$ cat src/rtl/buffered_transceiver_pkg.sv
`default_nettype none
// ============================================================================
//  Module      : buffered_transceiver_pkg
//  Description : Shared definitions for the buffered LED/photodiode
//                transceiver: payload size, line levels, FSM encodings.
//  Revision    : 1.0 - initial release
// ============================================================================
package buffered_transceiver_pkg;

    // Payload bits carried by one line frame
    localparam int PACKET_SIZE = 8;

    // Line levels: idle and stop share the dark level so an idle line
    // never looks like a start bit.
    localparam logic LINE_IDLE  = 1'b0;
    localparam logic LINE_START = 1'b1;
    localparam logic LINE_STOP  = 1'b0;

    typedef enum logic [2:0] {
        TX_IDLE   = 3'd0,
        TX_START  = 3'd1,
        TX_DATA   = 3'd2,
        TX_PARITY = 3'd3,
        TX_STOP   = 3'd4
    } tx_state_t;

    typedef enum logic [2:0] {
        RX_IDLE   = 3'd0,
        RX_START  = 3'd1,
        RX_DATA   = 3'd2,
        RX_PARITY = 3'd3,
        RX_STOP   = 3'd4
    } rx_state_t;

endpackage
`default_nettype wire

$ cat src/rtl/buffered_transceiver_sync_fifo.sv
`default_nettype none
// ============================================================================
//  Module      : buffered_transceiver_sync_fifo
//  Description : Single-clock first-word-fall-through FIFO with full/empty
//                flags. A push into a full FIFO is accepted when a pop
//                happens in the same cycle.
//  Revision    : 1.0 - initial release
// ============================================================================
module buffered_transceiver_sync_fifo #(
    parameter int WIDTH = 8,
    parameter int DEPTH = 4
) (
    input  logic             clk,
    input  logic             rst_n,
    input  logic             i_push,
    input  logic [WIDTH-1:0] i_data,
    input  logic             i_pop,
    output logic [WIDTH-1:0] o_data,
    output logic             o_full,
    output logic             o_empty
);

    localparam int                c_addr_w = $clog2(DEPTH);
    localparam logic [c_addr_w:0] c_depth  = (c_addr_w + 1)'(DEPTH);

    if (DEPTH < 2 || (DEPTH & (DEPTH - 1)) != 0) begin : g_bad_depth
        $error("DEPTH must be a power of 2 and at least 2");
    end

    logic [WIDTH-1:0]    r_mem [DEPTH];
    logic [c_addr_w-1:0] r_wr_ptr;
    logic [c_addr_w-1:0] r_rd_ptr;
    logic [c_addr_w:0]   r_count;
    logic                w_pop_ok;
    logic                w_push_ok;

    assign w_pop_ok  = i_pop & ~o_empty;
    assign w_push_ok = i_push & (~o_full | w_pop_ok);
    assign o_data    = r_mem[r_rd_ptr];
    assign o_full    = (r_count == c_depth);
    assign o_empty   = (r_count == '0);

    // Storage array: written on accepted pushes, no reset needed
    always_ff @(posedge clk) begin
        if (w_push_ok) begin
            r_mem[r_wr_ptr] <= i_data;
        end
    end

    // Pointers wrap naturally because DEPTH is a power of 2
    always_ff @(posedge clk or negedge rst_n) begin
        if (!rst_n) begin
            r_wr_ptr <= '0;
            r_rd_ptr <= '0;
            r_count  <= '0;
        end else begin
            if (w_push_ok) begin
                r_wr_ptr <= r_wr_ptr + 1'b1;
            end
            if (w_pop_ok) begin
                r_rd_ptr <= r_rd_ptr + 1'b1;
            end
            if (w_push_ok && !w_pop_ok) begin
                r_count <= r_count + 1'b1;
            end else if (w_pop_ok && !w_push_ok) begin
                r_count <= r_count - 1'b1;
            end
        end
    end

endmodule
`default_nettype wire

$ cat src/rtl/buffered_transceiver.sv
`default_nettype none
// ============================================================================
//  Module      : buffered_transceiver
//  Description : Full-duplex serial transceiver for the LED/photodiode link.
//                TX FIFO -> framer -> led; signal -> 2-FF sync -> deframer
//                -> RX FIFO. Frame: start, data LSB first, optional even
//                parity, stop; every bit held BIT_CYCLES clocks.
//  Revision    : 1.0 - initial release
// ============================================================================
module buffered_transceiver
    import buffered_transceiver_pkg::*;
#(
    parameter int DATA_WIDTH = PACKET_SIZE,
    parameter int BIT_CYCLES = 16,
    parameter int TX_DEPTH   = 4,
    parameter int RX_DEPTH   = 4,
    parameter int PARITY_EN  = 1
) (
    input  logic                  clock,
    input  logic                  reset,
    input  logic                  tx_enable,
    input  logic [DATA_WIDTH-1:0] tx_data,
    input  logic                  tx_valid,
    output logic                  tx_ready,
    output logic                  led,
    input  logic                  signal,
    output logic [DATA_WIDTH-1:0] rx_data,
    output logic                  rx_valid,
    input  logic                  rx_ready,
    output logic                  irq_tx,
    output logic                  irq_rx,
    output logic                  err_parity,
    output logic                  err_frame,
    output logic                  err_overflow,
    input  logic                  err_clear
);

    localparam int c_cyc_w = $clog2(BIT_CYCLES);
    localparam int c_bit_w = $clog2(DATA_WIDTH + 1);
    localparam logic [c_cyc_w-1:0] c_cyc_last  = c_cyc_w'(BIT_CYCLES - 1);
    localparam logic [c_cyc_w-1:0] c_half_last = c_cyc_w'(BIT_CYCLES / 2 - 1);
    localparam logic [c_bit_w-1:0] c_bit_last  = c_bit_w'(DATA_WIDTH - 1);

    if ((BIT_CYCLES % 2) != 0 || BIT_CYCLES < 4) begin : g_bad_bit_cycles
        $error("BIT_CYCLES must be even and at least 4");
    end

    if (PARITY_EN != 0 && PARITY_EN != 1) begin : g_bad_parity_en
        $error("PARITY_EN must be 0 or 1");
    end

    // ------------------------------------------------------------------
    // TX side
    // ------------------------------------------------------------------
    tx_state_t             r_tx_state;
    logic [c_cyc_w-1:0]    r_tx_cyc;
    logic [c_bit_w-1:0]    r_tx_bit;
    logic [DATA_WIDTH-1:0] r_tx_shift;
    logic                  r_tx_par;
    logic                  r_led;
    logic                  r_irq_tx;
    logic [DATA_WIDTH-1:0] w_tx_head;
    logic                  w_tx_full;
    logic                  w_tx_empty;
    logic                  w_tx_push;
    logic                  w_tx_pop;
    logic                  w_tx_bit_end;

    assign tx_ready     = ~w_tx_full;
    assign w_tx_push    = tx_valid & ~w_tx_full;
    assign w_tx_pop     = (r_tx_state == TX_IDLE) & tx_enable & ~w_tx_empty;
    assign w_tx_bit_end = (r_tx_cyc == c_cyc_last);
    assign led          = r_led;
    assign irq_tx       = r_irq_tx;

    buffered_transceiver_sync_fifo #(
        .WIDTH (DATA_WIDTH),
        .DEPTH (TX_DEPTH)
    ) u_tx_fifo (
        .clk     (clock),
        .rst_n   (reset),
        .i_push  (w_tx_push),
        .i_data  (tx_data),
        .i_pop   (w_tx_pop),
        .o_data  (w_tx_head),
        .o_full  (w_tx_full),
        .o_empty (w_tx_empty)
    );

    // Framer: walks the frame one bit per BIT_CYCLES clocks, led registered
    always_ff @(posedge clock or negedge reset) begin
        if (!reset) begin
            r_tx_state <= TX_IDLE;
            r_tx_cyc   <= '0;
            r_tx_bit   <= '0;
            r_tx_shift <= '0;
            r_tx_par   <= 1'b0;
            r_led      <= LINE_IDLE;
            r_irq_tx   <= 1'b0;
        end else begin
            r_irq_tx <= 1'b0;
            case (r_tx_state)
                TX_IDLE: begin
                    r_tx_cyc <= '0;
                    r_tx_bit <= '0;
                    if (w_tx_pop) begin
                        r_tx_shift <= w_tx_head;
                        r_tx_par   <= ^w_tx_head;
                        r_tx_state <= TX_START;
                        r_led      <= LINE_START;
                    end
                end
                TX_START: begin
                    if (w_tx_bit_end) begin
                        r_tx_cyc   <= '0;
                        r_tx_state <= TX_DATA;
                        r_led      <= r_tx_shift[0];
                    end else begin
                        r_tx_cyc <= r_tx_cyc + 1'b1;
                    end
                end
                TX_DATA: begin
                    if (w_tx_bit_end) begin
                        r_tx_cyc <= '0;
                        if (r_tx_bit == c_bit_last) begin
                            r_tx_bit <= '0;
                            if (PARITY_EN != 0) begin
                                r_tx_state <= TX_PARITY;
                                r_led      <= r_tx_par;
                            end else begin
                                r_tx_state <= TX_STOP;
                                r_led      <= LINE_STOP;
                            end
                        end else begin
                            r_tx_bit   <= r_tx_bit + 1'b1;
                            r_tx_shift <= r_tx_shift >> 1;
                            r_led      <= r_tx_shift[1];
                        end
                    end else begin
                        r_tx_cyc <= r_tx_cyc + 1'b1;
                    end
                end
                TX_PARITY: begin
                    if (w_tx_bit_end) begin
                        r_tx_cyc   <= '0;
                        r_tx_state <= TX_STOP;
                        r_led      <= LINE_STOP;
                    end else begin
                        r_tx_cyc <= r_tx_cyc + 1'b1;
                    end
                end
                TX_STOP: begin
                    if (w_tx_bit_end) begin
                        r_tx_cyc   <= '0;
                        r_tx_state <= TX_IDLE;
                        r_led      <= LINE_IDLE;
                        // Interrupt only when nothing is left or arriving to send
                        r_irq_tx   <= w_tx_empty & ~w_tx_push;
                    end else begin
                        r_tx_cyc <= r_tx_cyc + 1'b1;
                    end
                end
                default: begin
                    r_tx_state <= TX_IDLE;
                    r_led      <= LINE_IDLE;
                end
            endcase
        end
    end

    // ------------------------------------------------------------------
    // RX side
    // ------------------------------------------------------------------
    rx_state_t             r_rx_state;
    logic [c_cyc_w-1:0]    r_rx_cyc;
    logic [c_bit_w-1:0]    r_rx_bit;
    logic [DATA_WIDTH-1:0] r_rx_shift;
    logic                  r_rx_par;
    logic                  r_sync1;
    logic                  r_sync2;
    logic                  r_rx_prev;
    logic                  r_err_parity;
    logic                  r_err_frame;
    logic                  r_err_overflow;
    logic                  w_rx_full;
    logic                  w_rx_empty;
    logic                  w_rx_pop;
    logic                  w_rx_push;
    logic                  w_rx_bit_end;
    logic                  w_rx_stop_done;
    logic                  w_stop_bad;
    logic                  w_par_bad;
    logic                  w_ovf;

    assign w_rx_bit_end   = (r_rx_cyc == c_cyc_last);
    assign w_rx_stop_done = (r_rx_state == RX_STOP) & w_rx_bit_end;
    assign w_rx_pop       = rx_ready & ~w_rx_empty;
    // Checks are prioritised: stop bit, then parity, then room in the FIFO
    assign w_stop_bad     = w_rx_stop_done & (r_sync2 != LINE_STOP);
    assign w_par_bad      = w_rx_stop_done & ~w_stop_bad & (PARITY_EN != 0)
                            & ((^r_rx_shift) != r_rx_par);
    assign w_ovf          = w_rx_stop_done & ~w_stop_bad & ~w_par_bad
                            & w_rx_full & ~w_rx_pop;
    assign w_rx_push      = w_rx_stop_done & ~w_stop_bad & ~w_par_bad & ~w_ovf;

    assign rx_valid     = ~w_rx_empty;
    assign irq_rx       = ~w_rx_empty;
    assign err_parity   = r_err_parity;
    assign err_frame    = r_err_frame;
    assign err_overflow = r_err_overflow;

    buffered_transceiver_sync_fifo #(
        .WIDTH (DATA_WIDTH),
        .DEPTH (RX_DEPTH)
    ) u_rx_fifo (
        .clk     (clock),
        .rst_n   (reset),
        .i_push  (w_rx_push),
        .i_data  (r_rx_shift),
        .i_pop   (w_rx_pop),
        .o_data  (rx_data),
        .o_full  (w_rx_full),
        .o_empty (w_rx_empty)
    );

    // Two-stage synchroniser plus a delayed copy for start-edge detection
    always_ff @(posedge clock or negedge reset) begin
        if (!reset) begin
            r_sync1   <= LINE_IDLE;
            r_sync2   <= LINE_IDLE;
            r_rx_prev <= LINE_IDLE;
        end else begin
            r_sync1   <= signal;
            r_sync2   <= r_sync1;
            r_rx_prev <= r_sync2;
        end
    end

    // Deframer: confirm the start bit at its middle, then sample mid-bit
    always_ff @(posedge clock or negedge reset) begin
        if (!reset) begin
            r_rx_state <= RX_IDLE;
            r_rx_cyc   <= '0;
            r_rx_bit   <= '0;
            r_rx_shift <= '0;
            r_rx_par   <= 1'b0;
        end else begin
            case (r_rx_state)
                RX_IDLE: begin
                    r_rx_cyc <= '0;
                    r_rx_bit <= '0;
                    if (r_sync2 == LINE_START && r_rx_prev != LINE_START) begin
                        r_rx_state <= RX_START;
                    end
                end
                RX_START: begin
                    if (r_rx_cyc == c_half_last) begin
                        r_rx_cyc   <= '0;
                        // A start bit that has already gone away was a glitch
                        r_rx_state <= (r_sync2 == LINE_START) ? RX_DATA : RX_IDLE;
                    end else begin
                        r_rx_cyc <= r_rx_cyc + 1'b1;
                    end
                end
                RX_DATA: begin
                    if (w_rx_bit_end) begin
                        r_rx_cyc   <= '0;
                        r_rx_shift <= {r_sync2, r_rx_shift[DATA_WIDTH-1:1]};
                        if (r_rx_bit == c_bit_last) begin
                            r_rx_bit   <= '0;
                            r_rx_state <= (PARITY_EN != 0) ? RX_PARITY : RX_STOP;
                        end else begin
                            r_rx_bit <= r_rx_bit + 1'b1;
                        end
                    end else begin
                        r_rx_cyc <= r_rx_cyc + 1'b1;
                    end
                end
                RX_PARITY: begin
                    if (w_rx_bit_end) begin
                        r_rx_cyc   <= '0;
                        r_rx_par   <= r_sync2;
                        r_rx_state <= RX_STOP;
                    end else begin
                        r_rx_cyc <= r_rx_cyc + 1'b1;
                    end
                end
                RX_STOP: begin
                    if (w_rx_bit_end) begin
                        r_rx_cyc   <= '0;
                        r_rx_state <= RX_IDLE;
                    end else begin
                        r_rx_cyc <= r_rx_cyc + 1'b1;
                    end
                end
                default: begin
                    r_rx_state <= RX_IDLE;
                end
            endcase
        end
    end

    // Sticky error flags; a new error in the clearing cycle survives
    always_ff @(posedge clock or negedge reset) begin
        if (!reset) begin
            r_err_parity   <= 1'b0;
            r_err_frame    <= 1'b0;
            r_err_overflow <= 1'b0;
        end else begin
            r_err_parity   <= (r_err_parity   & ~err_clear) | w_par_bad;
            r_err_frame    <= (r_err_frame    & ~err_clear) | w_stop_bad;
            r_err_overflow <= (r_err_overflow & ~err_clear) | w_ovf;
        end
    end

endmodule
`default_nettype wire
$ cat config.mk
export PLATFORM = ihp-sg13g2
export DESIGN_NAME = buffered_transceiver
export DESIGN_NICKNAME = d
export VERILOG_FILES = /design/src/rtl/buffered_transceiver_pkg.sv /design/src/rtl/buffered_transceiver_sync_fifo.sv /design/src/rtl/buffered_transceiver.sv
export SDC_FILE = /design/constraint.sdc
export NUM_CORES = 1
export LEC_CHECK = 0
export ABC_AREA = 1
export ABC_CLOCK_PERIOD_IN_PS = 1720
export BUFFER_PORTS_ARGS = -buffer_cell sg13g2_buf_2
export CORE_MARGIN = 22
export CORE_UTILIZATION = 60
export DETAILED_ROUTE_END_ITERATION = 7
export HOLD_SLACK_MARGIN = 0.05
export PLACE_DENSITY = 0.82
export SYNTH_ARGS = -nofsm -noshare
export SYNTH_HDL_FRONTEND = slang
export SYNTH_SLANG_ARGS = --single-unit
$ cat constraint.sdc
create_clock -name clock -period 1.72 [get_ports clock]
set_clock_uncertainty 0.2 [all_clocks]
set_input_delay 0.344 -clock clock [delete_from_list [all_inputs] [get_ports clock]]
set_output_delay 0.344 -clock clock [all_outputs]
set_load 0.01 [all_outputs]
# [Word level (Yosys, flattened, before mapping)]
# Memories as Yosys holds them, arrays and structs flattened.
# Cells that the tools add are included.
[word_totals] memories=2 elab_cells=183 ramBits=64 in_bits=15 reg_bits=62
[classes] n_bitwise=36 add_sub_neg=12 muxes=46 n_eq_ne=30 reduce_logical=33
[mem_list] name="u_rx_fifo.r_mem" depth=4 width=8 rd=1 rd_clocked_by_memory_dff=0 wr=1 line_no="buffered_transceiver_sync_fifo.sv:30" text="logic [WIDTH-1:0] r_mem [DEPTH];"
[mem_list] name="u_tx_fifo.r_mem" depth=4 width=8 rd=1 rd_clocked_by_memory_dff=0 wr=1 line_no="buffered_transceiver_sync_fifo.sv:30"
[ops] operator="3-bit two-way mux" count=16
[ops] operator="3-bit case mux with 5 select lines" count=2
[ops] operator="4-bit two-way mux" count=7
[ops] operator="8-bit two-way mux" count=3
[ops] operator="2-bit != test, second input constant" count=12
[ops] operator="4-bit case mux with 2 select lines" count=3
[ops] operator="1-bit AND" count=20
[ops] operator="4-bit by 1-bit adder with 4-bit output, second input constant" count=4
[ops] operator="8-bit case mux with 2 select lines" count=1
[ops] operator="8-bit XOR reduction" count=2
[ops] operator="3-bit by 2-bit equality test with 1-bit output, second input constant" count=4
[ops] operator="3-bit equality test, second input constant" count=4
[ops] operator="4-bit by 3-bit equality test with 1-bit output, second input constant" count=3
[ops] operator="3-bit logical NOT" count=4
[ops] operator="4-bit case mux with 3 select lines" count=1
[ops] operator="6-bit AND reduction" count=2
[ops] operator="1-bit two-way mux" count=11
[ops] operator="1-bit inverter" count=11
[ops] operator="2-bit AND reduction" count=5
[ops] operator="2-bit nonzero test" count=5
[ops] operator="2-bit by 1-bit adder with 2-bit output, second input constant" count=4
[ops] operator="4-bit equality test, second input constant" count=2
[ops] operator="4-bit AND reduction" count=2
[ops] operator="3-bit by 1-bit adder with 3-bit output, second input constant" count=2
[ops] operator="other kinds (13)" count=27

# [Longest topological paths before layout]
# Gate-level depths: netlist of the first run.
[depth] word_depth=17 depth_mapped=15 mapped_depth_nobuf=15

# [By module]
# A second synthesis of the first run with hierarchy kept.
[hier_totals] cells_unflattened=700 area_unflattened_um2=11107.0
[by_module_without_submodules] module="buffered_transceiver" seq_area_each_um2=2351.5 n_inst=1 cells_per_inst=290 area_each_um2=4396.2
[by_module_without_submodules] module="buffered_transceiver_sync_fifo (u_rx_fifo)" seq_area_each_um2=1910.6 n_inst=1 cells_per_inst=205 area_each_um2=3367.2
[by_module_without_submodules] module="buffered_transceiver_sync_fifo (u_tx_fifo)" seq_area_each_um2=1910.6 n_inst=1 cells_per_inst=205 area_each_um2=3343.6

# [Worst setup path after synthesis of the first run]
# Ideal clock, no wire load.
[synth_timing] path_kind="register to register" startpoint="reg r_rx_cyc[1]" endpoint="mem u_rx_fifo.r_mem[1][4]" path_stages_with_launch=12 setup_ns=0.127 arrival_ns=1.164 setup_slack_ns=0.228 synth_period_minus_slack_ns=1.492 path_cell_list="dfrbpq_1 -> nand2_2 -> nor2_2 -> nand2_2 -> inv_4 -> nand4_1 -> a21oi_2 -> nand2_2 -> nor2b_2 -> nand2_2 -> buf_8 -> o21ai_1"
[synth_via] elab_chain_cells=15
[synth_rtl] element="start, declared" line_no="buffered_transceiver.sv:175" text="logic [c_cyc_w-1:0] r_rx_cyc;"
[synth_rtl] element="start signal, assigned" line_no="buffered_transceiver.sv:262" text="r_rx_cyc <= r_rx_cyc + 1'b1;"
[synth_rtl] element="start signal, assigned" line_no="buffered_transceiver.sv:276" text="r_rx_cyc <= r_rx_cyc + 1'b1;"
[synth_rtl] element="start signal, assigned" line_no="buffered_transceiver.sv:285" text="r_rx_cyc <= r_rx_cyc + 1'b1;"
[synth_rtl] element="4-bit equality test *" line_no="buffered_transceiver.sv:195" text="assign w_rx_bit_end = (r_rx_cyc == c_cyc_last);"
[synth_rtl] element="1-bit AND *" line_no="buffered_transceiver.sv:196" text="assign w_rx_stop_done = (r_rx_state == RX_STOP) & w_rx_bit_end;"
[synth_rtl] element="1-bit AND" line_no="buffered_transceiver.sv:199" text="assign w_stop_bad = w_rx_stop_done & (r_sync2 != LINE_STOP);"
[synth_rtl] element="1-bit inverter" line_no="buffered_transceiver.sv:200, buffered_transceiver.sv:202, buffered_transceiver.sv:204"
[synth_rtl] element="1-bit AND *" line_no="buffered_transceiver.sv:200, buffered_transceiver.sv:202, buffered_transceiver.sv:204"
[synth_rtl] element="1-bit AND" line_no="buffered_transceiver.sv:201" text="& ((^r_rx_shift) != r_rx_par);"
[synth_rtl] element="1-bit inverter" line_no="buffered_transceiver.sv:202, buffered_transceiver.sv:204"
[synth_rtl] element="1-bit AND *" line_no="buffered_transceiver.sv:202, buffered_transceiver.sv:204"
[synth_rtl] element="1-bit AND (2 in series)" line_no="buffered_transceiver.sv:203" text="& w_rx_full & ~w_rx_pop;"
[synth_rtl] element="1-bit inverter" line_no="buffered_transceiver.sv:204" text="assign w_rx_push = w_rx_stop_done & ~w_stop_bad & ~w_par_bad & ~w_ovf;"
[synth_rtl] element="1-bit AND *" line_no="buffered_transceiver.sv:204"
[synth_rtl] element="1-bit AND *" line_no="buffered_transceiver_sync_fifo.sv:38" text="assign w_push_ok = i_push & (~o_full | w_pop_ok);"
[synth_rtl] element="1-bit two-way mux *" line_no="buffered_transceiver_sync_fifo.sv:45" text="if (w_push_ok) begin"
[synth_rtl] element="1-bit two-way mux (not written as such) *" line_no="buffered_transceiver_sync_fifo.sv:46" text="r_mem[r_wr_ptr] <= i_data;"
[synth_rtl] element="end, declared" line_no="buffered_transceiver_sync_fifo.sv:30"
# Mark *: on every way between the ends. The rest lies on a longest branch, timed or not.

# [Final worst setup path of the first run]
[layout_timing] startpoint="reg u_rx_fifo.r_rd_ptr[0]" endpoint="out rx_data[1]"
[layout_via] elab_chain_cells=1
[layout_rtl] element="start, declared" line_no="buffered_transceiver_sync_fifo.sv:32" text="logic [c_addr_w-1:0] r_rd_ptr;"
[layout_rtl] element="start signal, assigned" line_no="buffered_transceiver_sync_fifo.sv:61" text="r_rd_ptr <= r_rd_ptr + 1'b1;"
[layout_rtl] element="memory read 4 x 8 bit"
[layout_rtl] element="end, declared" line_no="buffered_transceiver.sv:27" text="output logic [DATA_WIDTH-1:0] rx_data,"
# Every way passes these cells.

==> impl_results.md, run 1 <==
* Mean Syn Cell Area at 15.8 um2
* Share of layout cells above drive strength 1 at 13.3%
* Top cells by count, synth: nand2_1, dfrbpq_1, o21ai_1
* Num rows at 35
* Antenna violations before repair at 0
* CTS root buf: buf_4
* Gp weighted congestion at between 0.4 and 0.5
* Max-slew headroom at 89.0%
* Vias per cell at 5.85
* Core Region at about 18000 um2
* Failing checks: max-fanout violations
* Max-fanout violation count at 1
* Port buffer count at 30
* Post-Syn Area at 10900 um2
* Total Routing Usage GR at roughly 7.9%
* Nature of the critical path startpoint: flip-flop
* RSZ-0062 raised after global routing: true
* Worst path arrival time at 1.10 ns
* CTS sink cnt at 126
* Die X at ~180 um
* Largest cells by area after synthesis: dfrbpq_1, nand2_1, o21ai_1, a21oi_1, inv_1
* Largest area contributor in the netlist: dfrbpq_1
* Leak at 377 nW
* DRC at 0
* Post-synth top flop: dfrbpq_1
* # H-tree levels at 5
* Period utilization at 95.7%
* Ant. Diodes at 0
* Routed WL at 18300 um
* PwrDens at between 600 and 700 nW/um2
* Top-count cell post-synth: nand2_1
* Fin nets at about 900
* Hold violation count in the final report at 0
* Vias in the first global route at ~5.0k
* Max Clk Rate at between 600 and 700 MHz
* Final Setup Violations at 0
* Die area at 31900 um2
* Critical Path Sink Type: primary output
* Post-synthesis sequential area ratio at a little under three fifths
* Clock transition at the registers of the reported paths at roughly 0.04 ns
* Worst Path Max Fanout at 7
* Max clock buf depth at 3
* Drt wl/cell at about 21 um
* Peak supply drop at around 7.5 mV
* Syn-to-layout area delta at 20.0%
* Final min period at 1.65 ns
* Die height at 179 um
* Final Util at 73.4%
* Tap Cells at 0
* Maximum number of pins on one net before global-route repair at 17
* Violation count after the first detailed-route iteration at roughly 270
* Total negative slack at 0 ns
* Power, Total at 0.00862 W
* WP data required at approximately 1.2 ns
* DR pass1 iterations at 4
* Setup CP Type: reg -> out
* Vias at approximately 5.2k
* Io pins at 31
* Clk Latency, worst-skew pair at 0.42 ns
* Final Max Slew Viols at 0
* Mapped Cells at about 700
* Synth top area share at 56.8%
* FF-to-FF setup slack at 0.10 ns
* Global-route wire length before repair at 29600 um
* Final Non-Filler Cells at roughly 890
* Status: finished, violations left
* Synth unique cells at 31
* Starting density of the core at 61.1%
* Max-Cap Viols at 0
* Yosys warnings at 1
* Hold crit path type: reg -> reg
* GRT overflow at 0
* Seq cells post-synth at roughly 130
* ANT nets after route at 0
* Post-detail-place hpwl at 13300 um
* Worst-Margin Slew at 0.277 ns
* Dpl cells at about 800
* CTS Buf Count at 49
* CTS tree: done
kinds of logic after synthesis:
| family | Yosys count | synth area share [%] |
|---|---|---|
| AO/OA/AOI/OAI | 184 | 15.8 |
| XOR/XNOR | 23 | 3.07 |
| buffers and inverters | 116 | 6.83 |
| flip-flops | 126 | 56.8 |
| multiplexers | 3 | 0.501 |
| other | 1 | 0.0668 |
| AND/OR/NAND/NOR | 234 | 16.9 |
repair_timing:
action / in CTS / in global routing
gates resized for setup: 4 / 19
hold buffers: 15 / 0
hold endpoints to repair: 45 / 0
setup endpoints to repair: 7 / 38
pin swaps: 0 / 4
setup buffers: 0 / 10
layout make-up:
type | instances | area, um2
flip-flops and latches | 126 | 6180
fillers | 783 | 4730
multi-input cells | 444 | 3950
repair buffers | 112 | 1090
clock buffers | 49 | 856
inverters | 89 | 501
tie cells | 64 | 464
clock inverters | 2 | 10.9
per-stage QoR:
| step | instance area, um2 | setup WS, ns | hold slack (ns) |
|---|---|---|---|
| global placement | 11800 | 0.129 | -0.0113 |
| CTS | 12900 | 0.0173 | 0.0758 |
| floorplan | 11300 | 0.228 | -0.0164 |
| finish | 13100 | 0.0734 | 0.0767 |
| detailed placement | 11800 | 0.0413 | -0.0107 |
| global route | 13100 | -0.0248 | 0.0926 |
sequential cells by signal, summed over array words and instances, names as in the netlist, 2 cells and up:
register,cells
u_rx_fifo.r_mem,32
u_tx_fifo.r_mem,32
r_rx_shift,8
r_tx_shift,8
r_rx_bit,4
r_rx_cyc,4
r_tx_bit,4
r_tx_cyc,4
r_rx_state,3
r_tx_state,3
u_rx_fifo.r_count,3
u_tx_fifo.r_count,3
u_rx_fifo.r_rd_ptr,2
u_rx_fifo.r_wr_ptr,2
u_tx_fifo.r_rd_ptr,2
u_tx_fifo.r_wr_ptr,2
placed cells by master (no fill, tap or decap), types with 2 or more instances in the layout:
cell type	n
nor2_2	4
a22oi_1	11
nor4_1	2
nand2_2	8
mux2_1	3
inv_2	3
xor2_1	5
nand2b_1	6
nand2_1	144
nor3_1	2
nand3_1	13
nand3b_1	2
buf_4	35
buf_8	19
a21oi_1	57
nand4_1	8
o21ai_1	108
dlygate4sd3_1	15
buf_2	42
dfrbpq_2	2
inv_1	86
nor2_1	42
buf_1	50
inv_4	2
dfrbpq_1	124
tiehi	64
a21o_1	6
xnor2_1	18
final timing paths:
path                                                   startpoint                               end  cells after the start
worst max-delay path            u_rx_fifo.r_rd_ptr[0]$_DFFE_PN0P_                        rx_data[1]                      5
worst min-delay path                            r_sync2$_DFF_PN0_               r_rx_prev$_DFF_PN0_                      0
worst max register to register          r_rx_shift[1]$_DFFE_PN0P_   u_rx_fifo.r_mem[0][5]$_DFFE_PP_                     15
worst min register to register                  r_sync2$_DFF_PN0_               r_rx_prev$_DFF_PN0_                      0
max in group asynchronous                                   reset  u_rx_fifo.r_count[2]$_DFFE_PN0P_                      4
min in group asynchronous                                   reset           r_tx_cyc[1]$_DFFE_PN0P_                      2
per-layer routing:
metal | wire [um] | up-vias | global-route usage (%)
Metal2 | 10200 | 2356 | 21.3
Metal4 | 756 | 2 | 0.0870
Metal5 | 14 | - | 0
Metal3 | 7280 | 155 | 11.2
Metal1 | - | 2674 | -
worst max-delay path, cell delays in order, from the launching register on:
cell and delay, ns:
dfrbpq_2 0.21, inv_2 0.08, buf_4 0.12, nand2_1 0.05, a22oi_1 0.11, buf_2 0.12
power breakdown:
| part | internal (W) | switching (W) | total [W] |
|---|---|---|---|
| sequential | 0.00468 | 0.000216 | 0.00489 |
| combinational | 0.000620 | 0.000893 | 0.00151 |
| clock | 0.00138 | 0.000832 | 0.00221 |
Note: power is estimated with default switching activity, not from simulation.
==> inputs of run 2 (changes only) <==
Settings changed: CORE_UTILIZATION 60 to 50, PLACE_DENSITY 0.82 to 0.7.
==> run 2 against run 1 <==
The run still ends with max-fanout violations unresolved. Sequential share of layout area is 2.4 points lower. Largest power group unchanged. Register-to-register slack barely moved. First-iteration DRC count fell by 29%. Worst setup slack improved by 0.023 ns. Die area grew 15%. Largest cell class unchanged. Clock power rose by 73%. Utilization decreased by 8.5 points.
==> impl_results.md, run 2 (synthesis gave the netlist of run 1 again) <==
* Clk Latency, worst-skew pair at 0.37 ns
* Area of the multi-input gates at 3950 um2
* Total Routing Usage GR at 6.87%
* Metal2 wire length at 10300 um
* Most common cell after layout, fill and taps aside: nand2_1
* Final min period at 1.62 ns
* Post-DP Area at 11900 um2
* Hold violation count in the final report at 0
* Period utilization at between 90% and 100%
* Worst Path Max Fanout at 8
* Regs by FF count: u_rx_fifo.r_mem (32), u_tx_fifo.r_mem (32)
* Gp weighted congestion at 0.482
* Finished Cell Area at roughly 14000 um2
* Starting density of the core at 51.4%
* Final Non-Filler Cells at 885
* DR pass1 iterations at 4
* CTS tree: done
* Violation count after the first detailed-route iteration at 190
* Hold crit path type: reg -> reg
* CTS root buf: buf_8
* Share of layout cells above drive strength 1 at 13.4%
* DP Worst Slack at 0.0292 ns
* Final setup margin at approximately 0.096 ns
* GRT overflow at 0
* Worst path arrival time at between 1 and 1.5 ns
* CP max-delay cell: dfrbpq_2
* R2R Path End: u_rx_fifo.r_count[2]$_DFFE_PN0P_
* CTS sink cnt at between 100 and 150
* CTS Buf Count at 49
* Max-fanout violation count at 1
* Nature of the critical path startpoint: flip-flop
* Hold Path Depth at 0
* Drt wl/cell at 20.6 um
* Metal4 WL post-DR at around 380 um
* Global-route wire length before repair at roughly 30000 um
* Worst-Margin Slew at around 0.34 ns
* Max clock buf depth at 3
* Register area at 6180 um2
* CP delay by family, top: buffers and inverters
* Final Max Slew Viols at 0
* CP Buf/Inv Count at 3
* Io pins at 31
* Core Region at 21200 um2
* Worst hold slack at 0.0657 ns
* Maximum number of pins on one net before global-route repair at 17
* Die area at 36700 um2
* Port buffer count at 30
* Failing checks: max-fanout violations
* DR WL Metal3 at approximately 7500 um
* Leak at 564 nW
* Commonest non-fill, non-tap cells in the layout: nand2_1, dfrbpq_1, o21ai_1
* Vias per cell at 5.59
* Peak supply drop at 10.6 mV
* Routed WL at 18200 um
* Max-Cap Viols at 0
* WP data required at ~1.2 ns
* Die height at 191 um
* Reg2Reg Launch Point: r_rx_cyc[1]$_DFFE_PN0P_
* Dpl cells at 812
* Worst Hold End: r_rx_prev$_DFF_PN0_
* Tap Cells at 0
* Clock transition at the registers of the reported paths at 0.02 ns
* Syn-to-layout area delta at 26.3%
* Vias at 4946
* Max-slew headroom at 86.5%
* Final Setup Violations at 0
* Antenna violations before repair at 0
* Max Clk Rate at 616 MHz
* Fin nets at 900
* Worst r2r path cells at 13
* ANT nets after route at 0
* # H-tree levels at 5
* DRC at 0
* Crit-path most repeated cell: buf_2
* Critical Path Sink Type: primary output
* Num rows at 38
* Vias in the first global route at 5020
* Ant. Diodes at 0
* CP cell instances: inv_1, buf_2, nand2_1, a22oi_1, buf_2
* Status: finished, violations left
* Die X at 191 um
* PwrDens at 741 nW/um2
* Worst Hold Launch: r_sync2$_DFF_PN0_
* Final Util at 64.9%
* Post-detail-place hpwl at between 10000 and 15000 um
* Fillers at 1020
* FF-to-FF setup slack at 0.11 ns
* Setup CP Type: reg -> out
* Worst path max stage delay at 0.22 ns
==> run 2: changes by cell type in the layout (fill, tap and decap cells not counted) <==
cell and delta:
inv_2 -2, buf_1 -2, buf_4 -28, buf_16 +16, buf_2 -4, inv_1 +2, nand2_2 -1, dlygate4sd3_1 -3
buf_8 +20, nand2_1 +1
==> run 2: worst max path at each step <==
stage,startpoint,to,slack [ns],cells past startpoint
6_report,u_rx_fifo.r_rd_ptr[0]$_DFFE_PN0P_,rx_data[7],0.1,5
5_1_grt,r_rx_cyc[1]$_DFFE_PN0P_,u_rx_fifo.r_count[2]$_DFFE_PN0P_,-0.02,13
4_1_cts,u_rx_fifo.r_rd_ptr[0]$_DFFE_PN0P_,rx_data[2],0.02,4
3_5_place_dp,r_rx_shift[1]$_DFFE_PN0P_,u_rx_fifo.r_mem[1][6]$_DFFE_PP_,0.03,13
3_3_place_gp,r_rx_shift[1]$_DFFE_PN0P_,u_rx_fifo.r_mem[1][7]$_DFFE_PP_,0.11,13
2_1_floorplan,r_rx_cyc[1]$_DFFE_PN0P_,u_rx_fifo.r_mem[1][4]$_DFFE_PP_,0.23,11
==> run 2: power breakdown <==
part	total, W	switching, W	internal (W)
Sequential	0.00490	0.000215	0.00469
Clock	0.00383	0.00107	0.00275
Combinational	0.00145	0.000852	0.000595
Total	0.0102	0.00214	0.00804
==> run 2: cell type report <==
cell class	count	area share (%)
Sequential cell	126	45.0
Multi-Input combinational cell	444	28.8
Clock buffer	49	11.0
Timing Repair Buffer	111	8.24
Inverter	89	3.62
Tie cell	64	3.38
Clock inverter	2	0.0793
==> run 2: worst register-to-register path, stage delays in order, from the launching register on <==
cell,delay [ns]
dfrbpq_1,0.20
nand2_2,0.08
nor2_2,0.08
nand2_2,0.09
inv_4,0.04
nand4_1,0.13
buf_1,0.12
inv_1,0.04
nand4_1,0.16
buf_1,0.12
nand2_1,0.05
nand2_1,0.07
nand3_1,0.05
nand2_1,0.05
==> run 2: per-layer routing <==
layer / track usage [%] / vias to the layer above / part of all wire (%)
Metal4: 0.233 / 2 / 2.1
Metal5: 0 / - / 0.038
Metal1: - / 2668 / -
Metal2: 18.1 / 2193 / 57
Metal3: 10.2 / 83 / 41
==> run 2: stage by stage <==
step                      total power, W  setup TNS, ns
after floorplan                  0.00587              0
after global placement           0.00627              0
after detailed placement         0.00634              0
after CTS                         0.0102              0
after global routing              0.0106        -0.0218
final                             0.0102              0
==> run 2: timing repair <==
action / CTS / global route
setup buffers: 0 / 10
endpoints found under the setup margin: 4 / 37
hold buffers: 12 / 0
resized for setup: 2 / 11
endpoints found under the hold margin: 38 / 0
pin swaps: 0 / 5
==> inputs of run 3 (changes only) <==
Settings changed: ABC_CLOCK_PERIOD_IN_PS 1720 to 1700, CORE_ASPECT_RATIO set to 0.9, CTS_CLUSTER_DIAMETER set to 80.
Clock period 1.72 ns to 1.7 ns, I/O delays scaled along.
==> run 3 against run 2 <==
The run still ends with max-fanout violations unresolved. Cell area up 0.59%. Worst setup slack worse by 0.017 ns. Non-clock buffer count up 13. Cell count up 1.5%. Count of clock-buffer cells in the layout unchanged. Hold slack better by 0.0045 ns. Power up 1.6%. Combinational power up 3%. Largest cell class unchanged. Highest routed layer unchanged.
==> impl_results.md, run 3 (synthesis gave the netlist of run 1 again) <==
* Final Util at about 65%
* Critical Path Sink Type: flip-flop
* # H-tree levels at 5
* GRT overflow at 0
* Max-slew headroom at 87.4%
* CTS sink cnt at 126
* Max-Cap Viols at 0
* PwrDens at 749 nW/um2
* Fin nets at around 900
* Tap Cells at 0
* Antenna violations before repair at 0
* Setup CP Type: reg -> reg
* Syn-to-layout area delta at 27.1%
* Die area at 36700 um2
* Die height at 184 um
* Max clock buf depth at 3
* Global-route wire length before repair at 30000 um
* Most common cell after layout, fill and taps aside: nand2_1
* DRC at 0
* Worst hold slack at 0.0702 ns
* Clock transition at the registers of the reported paths at 0.02 ns
* Post-detail-place hpwl at 13200 um
* Final Max Slew Viols at 0
* Leak at 556 nW
* Regs by FF count: u_rx_fifo.r_mem (32), u_tx_fifo.r_mem (32)
* Fillers at between 1k and 1.5k
* Vias per cell at 5.67
* Io pins at 31
* Vias at 5088
* Drt wl/cell at 20.5 um
* Register area at 6180 um2
* CTS tree: done
* Final min period at 1.62 ns
* Area of the multi-input gates at 3990 um2
* Failing checks: max-fanout violations
* DR pass1 iterations at 4
* RSZ-0062 raised after global routing: true
* Metal2 wire length at 10400 um
* Max-fanout violation count at 1
* Vias in the first global route at 5018
* Hold crit path type: reg -> reg
* Worst-Margin Slew at around 0.32 ns
* Core Region at 21100 um2
* Peak supply drop at ~40 mV
* Num rows at 36
* Hold violation count in the final report at 0
* Commonest non-fill, non-tap cells in the layout: nand2_1, dfrbpq_1, o21ai_1
* Post-DP Area at 11800 um2
* Share of layout cells above drive strength 1 at 14.5%
* Period utilization at between 90% and 100%
* CTS Buf Count at 49
* Gp weighted congestion at between 0.4 and 0.5
* DR WL Metal3 at 7550 um
* Violation count after the first detailed-route iteration at 240
* CTS root buf: buf_8
* Port buffer count at 30
* Total negative slack at 0 ns
* Clk Latency, worst-skew pair at 0.36 ns
* Total Routing Usage GR at about 6.9%
* Max Clk Rate at 617 MHz
* Hold Path Depth at 0
* Maximum number of pins on one net before global-route repair at 17
* Worst path arrival time at 1.63 ns
* Die X at 199 um
* Worst r2r path cells at 10
* ANT nets after route at 0
* Final Setup Violations at 0
* WP data required at approximately 1.7 ns
* Metal4 WL post-DR at 441 um
* Nature of the critical path startpoint: flip-flop
* Starting density of the core at 51.5%
* Status: finished, violations left
* Finished Cell Area at 13800 um2
* Worst Path Max Fanout at 6
* Routed WL at 18400 um
* Ant. Diodes at 0
-- run 3: cell count changes in the layout (fill, tap and decap cells not counted), sizes merged --
cell / delta
buf: +11
dlygate4sd3: +2
-- run 3: path summary, 6_finish.rpt --
| path | from | end | slack (ns) |
|---|---|---|---|
| max | r_tx_state[2]$_DFFE_PN0P_ | r_tx_state[0]$_DFFE_PN0P_ | 0.08 |
| min | r_sync2$_DFF_PN0_ | r_rx_prev$_DFF_PN0_ | 0.07 |
| max reg2reg | r_tx_state[2]$_DFFE_PN0P_ | r_tx_state[0]$_DFFE_PN0P_ | 0.08 |
| min reg2reg | r_sync2$_DFF_PN0_ | r_rx_prev$_DFF_PN0_ | 0.07 |
| max in group asynchronous | reset | u_rx_fifo.r_wr_ptr[1]$_DFFE_PN0P_ | 0.48 |
| min in group asynchronous | reset | r_tx_state[2]$_DFFE_PN0P_ | 0.38 |
-- run 3: power by group --
part	switching, W	internal (W)	total, W
Clock	0.00109	0.00278	0.00388
Sequential	0.000214	0.00475	0.00496
Combinational	0.000884	0.000617	0.00150
-- run 3: critical path, stage by stage (launching register included) --
cell	delay, ns
dfrbpq_1	0.23
nor2_2	0.10
inv_2	0.07
nor2_2	0.11
nand3_1	0.15
inv_2	0.08
nor2_1	0.07
inv_1	0.05
nand3_1	0.17
buf_1	0.12
o21ai_1	0.12
-- run 3: per-layer routing --
metal	share of wire, %	track usage, %
Metal2	56	18.0
Metal3	41	10.4
Metal4	2.4	0
Metal5	0.18	0
-- run 3: area by class of cell --
type / count / area share [%]
clock inverters: 2 / 0.0788
tie cells: 64 / 3.36
multi-input cells: 444 / 28.9
flip-flops and latches: 126 / 44.7
inverters: 89 / 3.62
clock buffers: 49 / 10.9
repair buffers: 124 / 8.46
-- run 3: per-stage QoR --
stage / total power (W) / worst slack, ns / cells
4_1_cts: 0.0103 / 0.00477 / 876
2_1_floorplan: 0.00594 / 0.208 / 750
3_5_place_dp: 0.00642 / 0.0228 / 810
3_3_place_gp: 0.00634 / 0.130 / 810
6_report: 0.0103 / 0.0796 / 898
5_1_grt: 0.0108 / -0.0923 / 898
-- run 3: repair_timing --
item                                    in CTS  in global routing
hold endpoints to repair                    41                  0
pin swaps                                    0                 14
endpoints found under the setup margin       9                 41
setup buffers                                1                 22
resized for setup                            3                 23
hold buffers                                14                  0
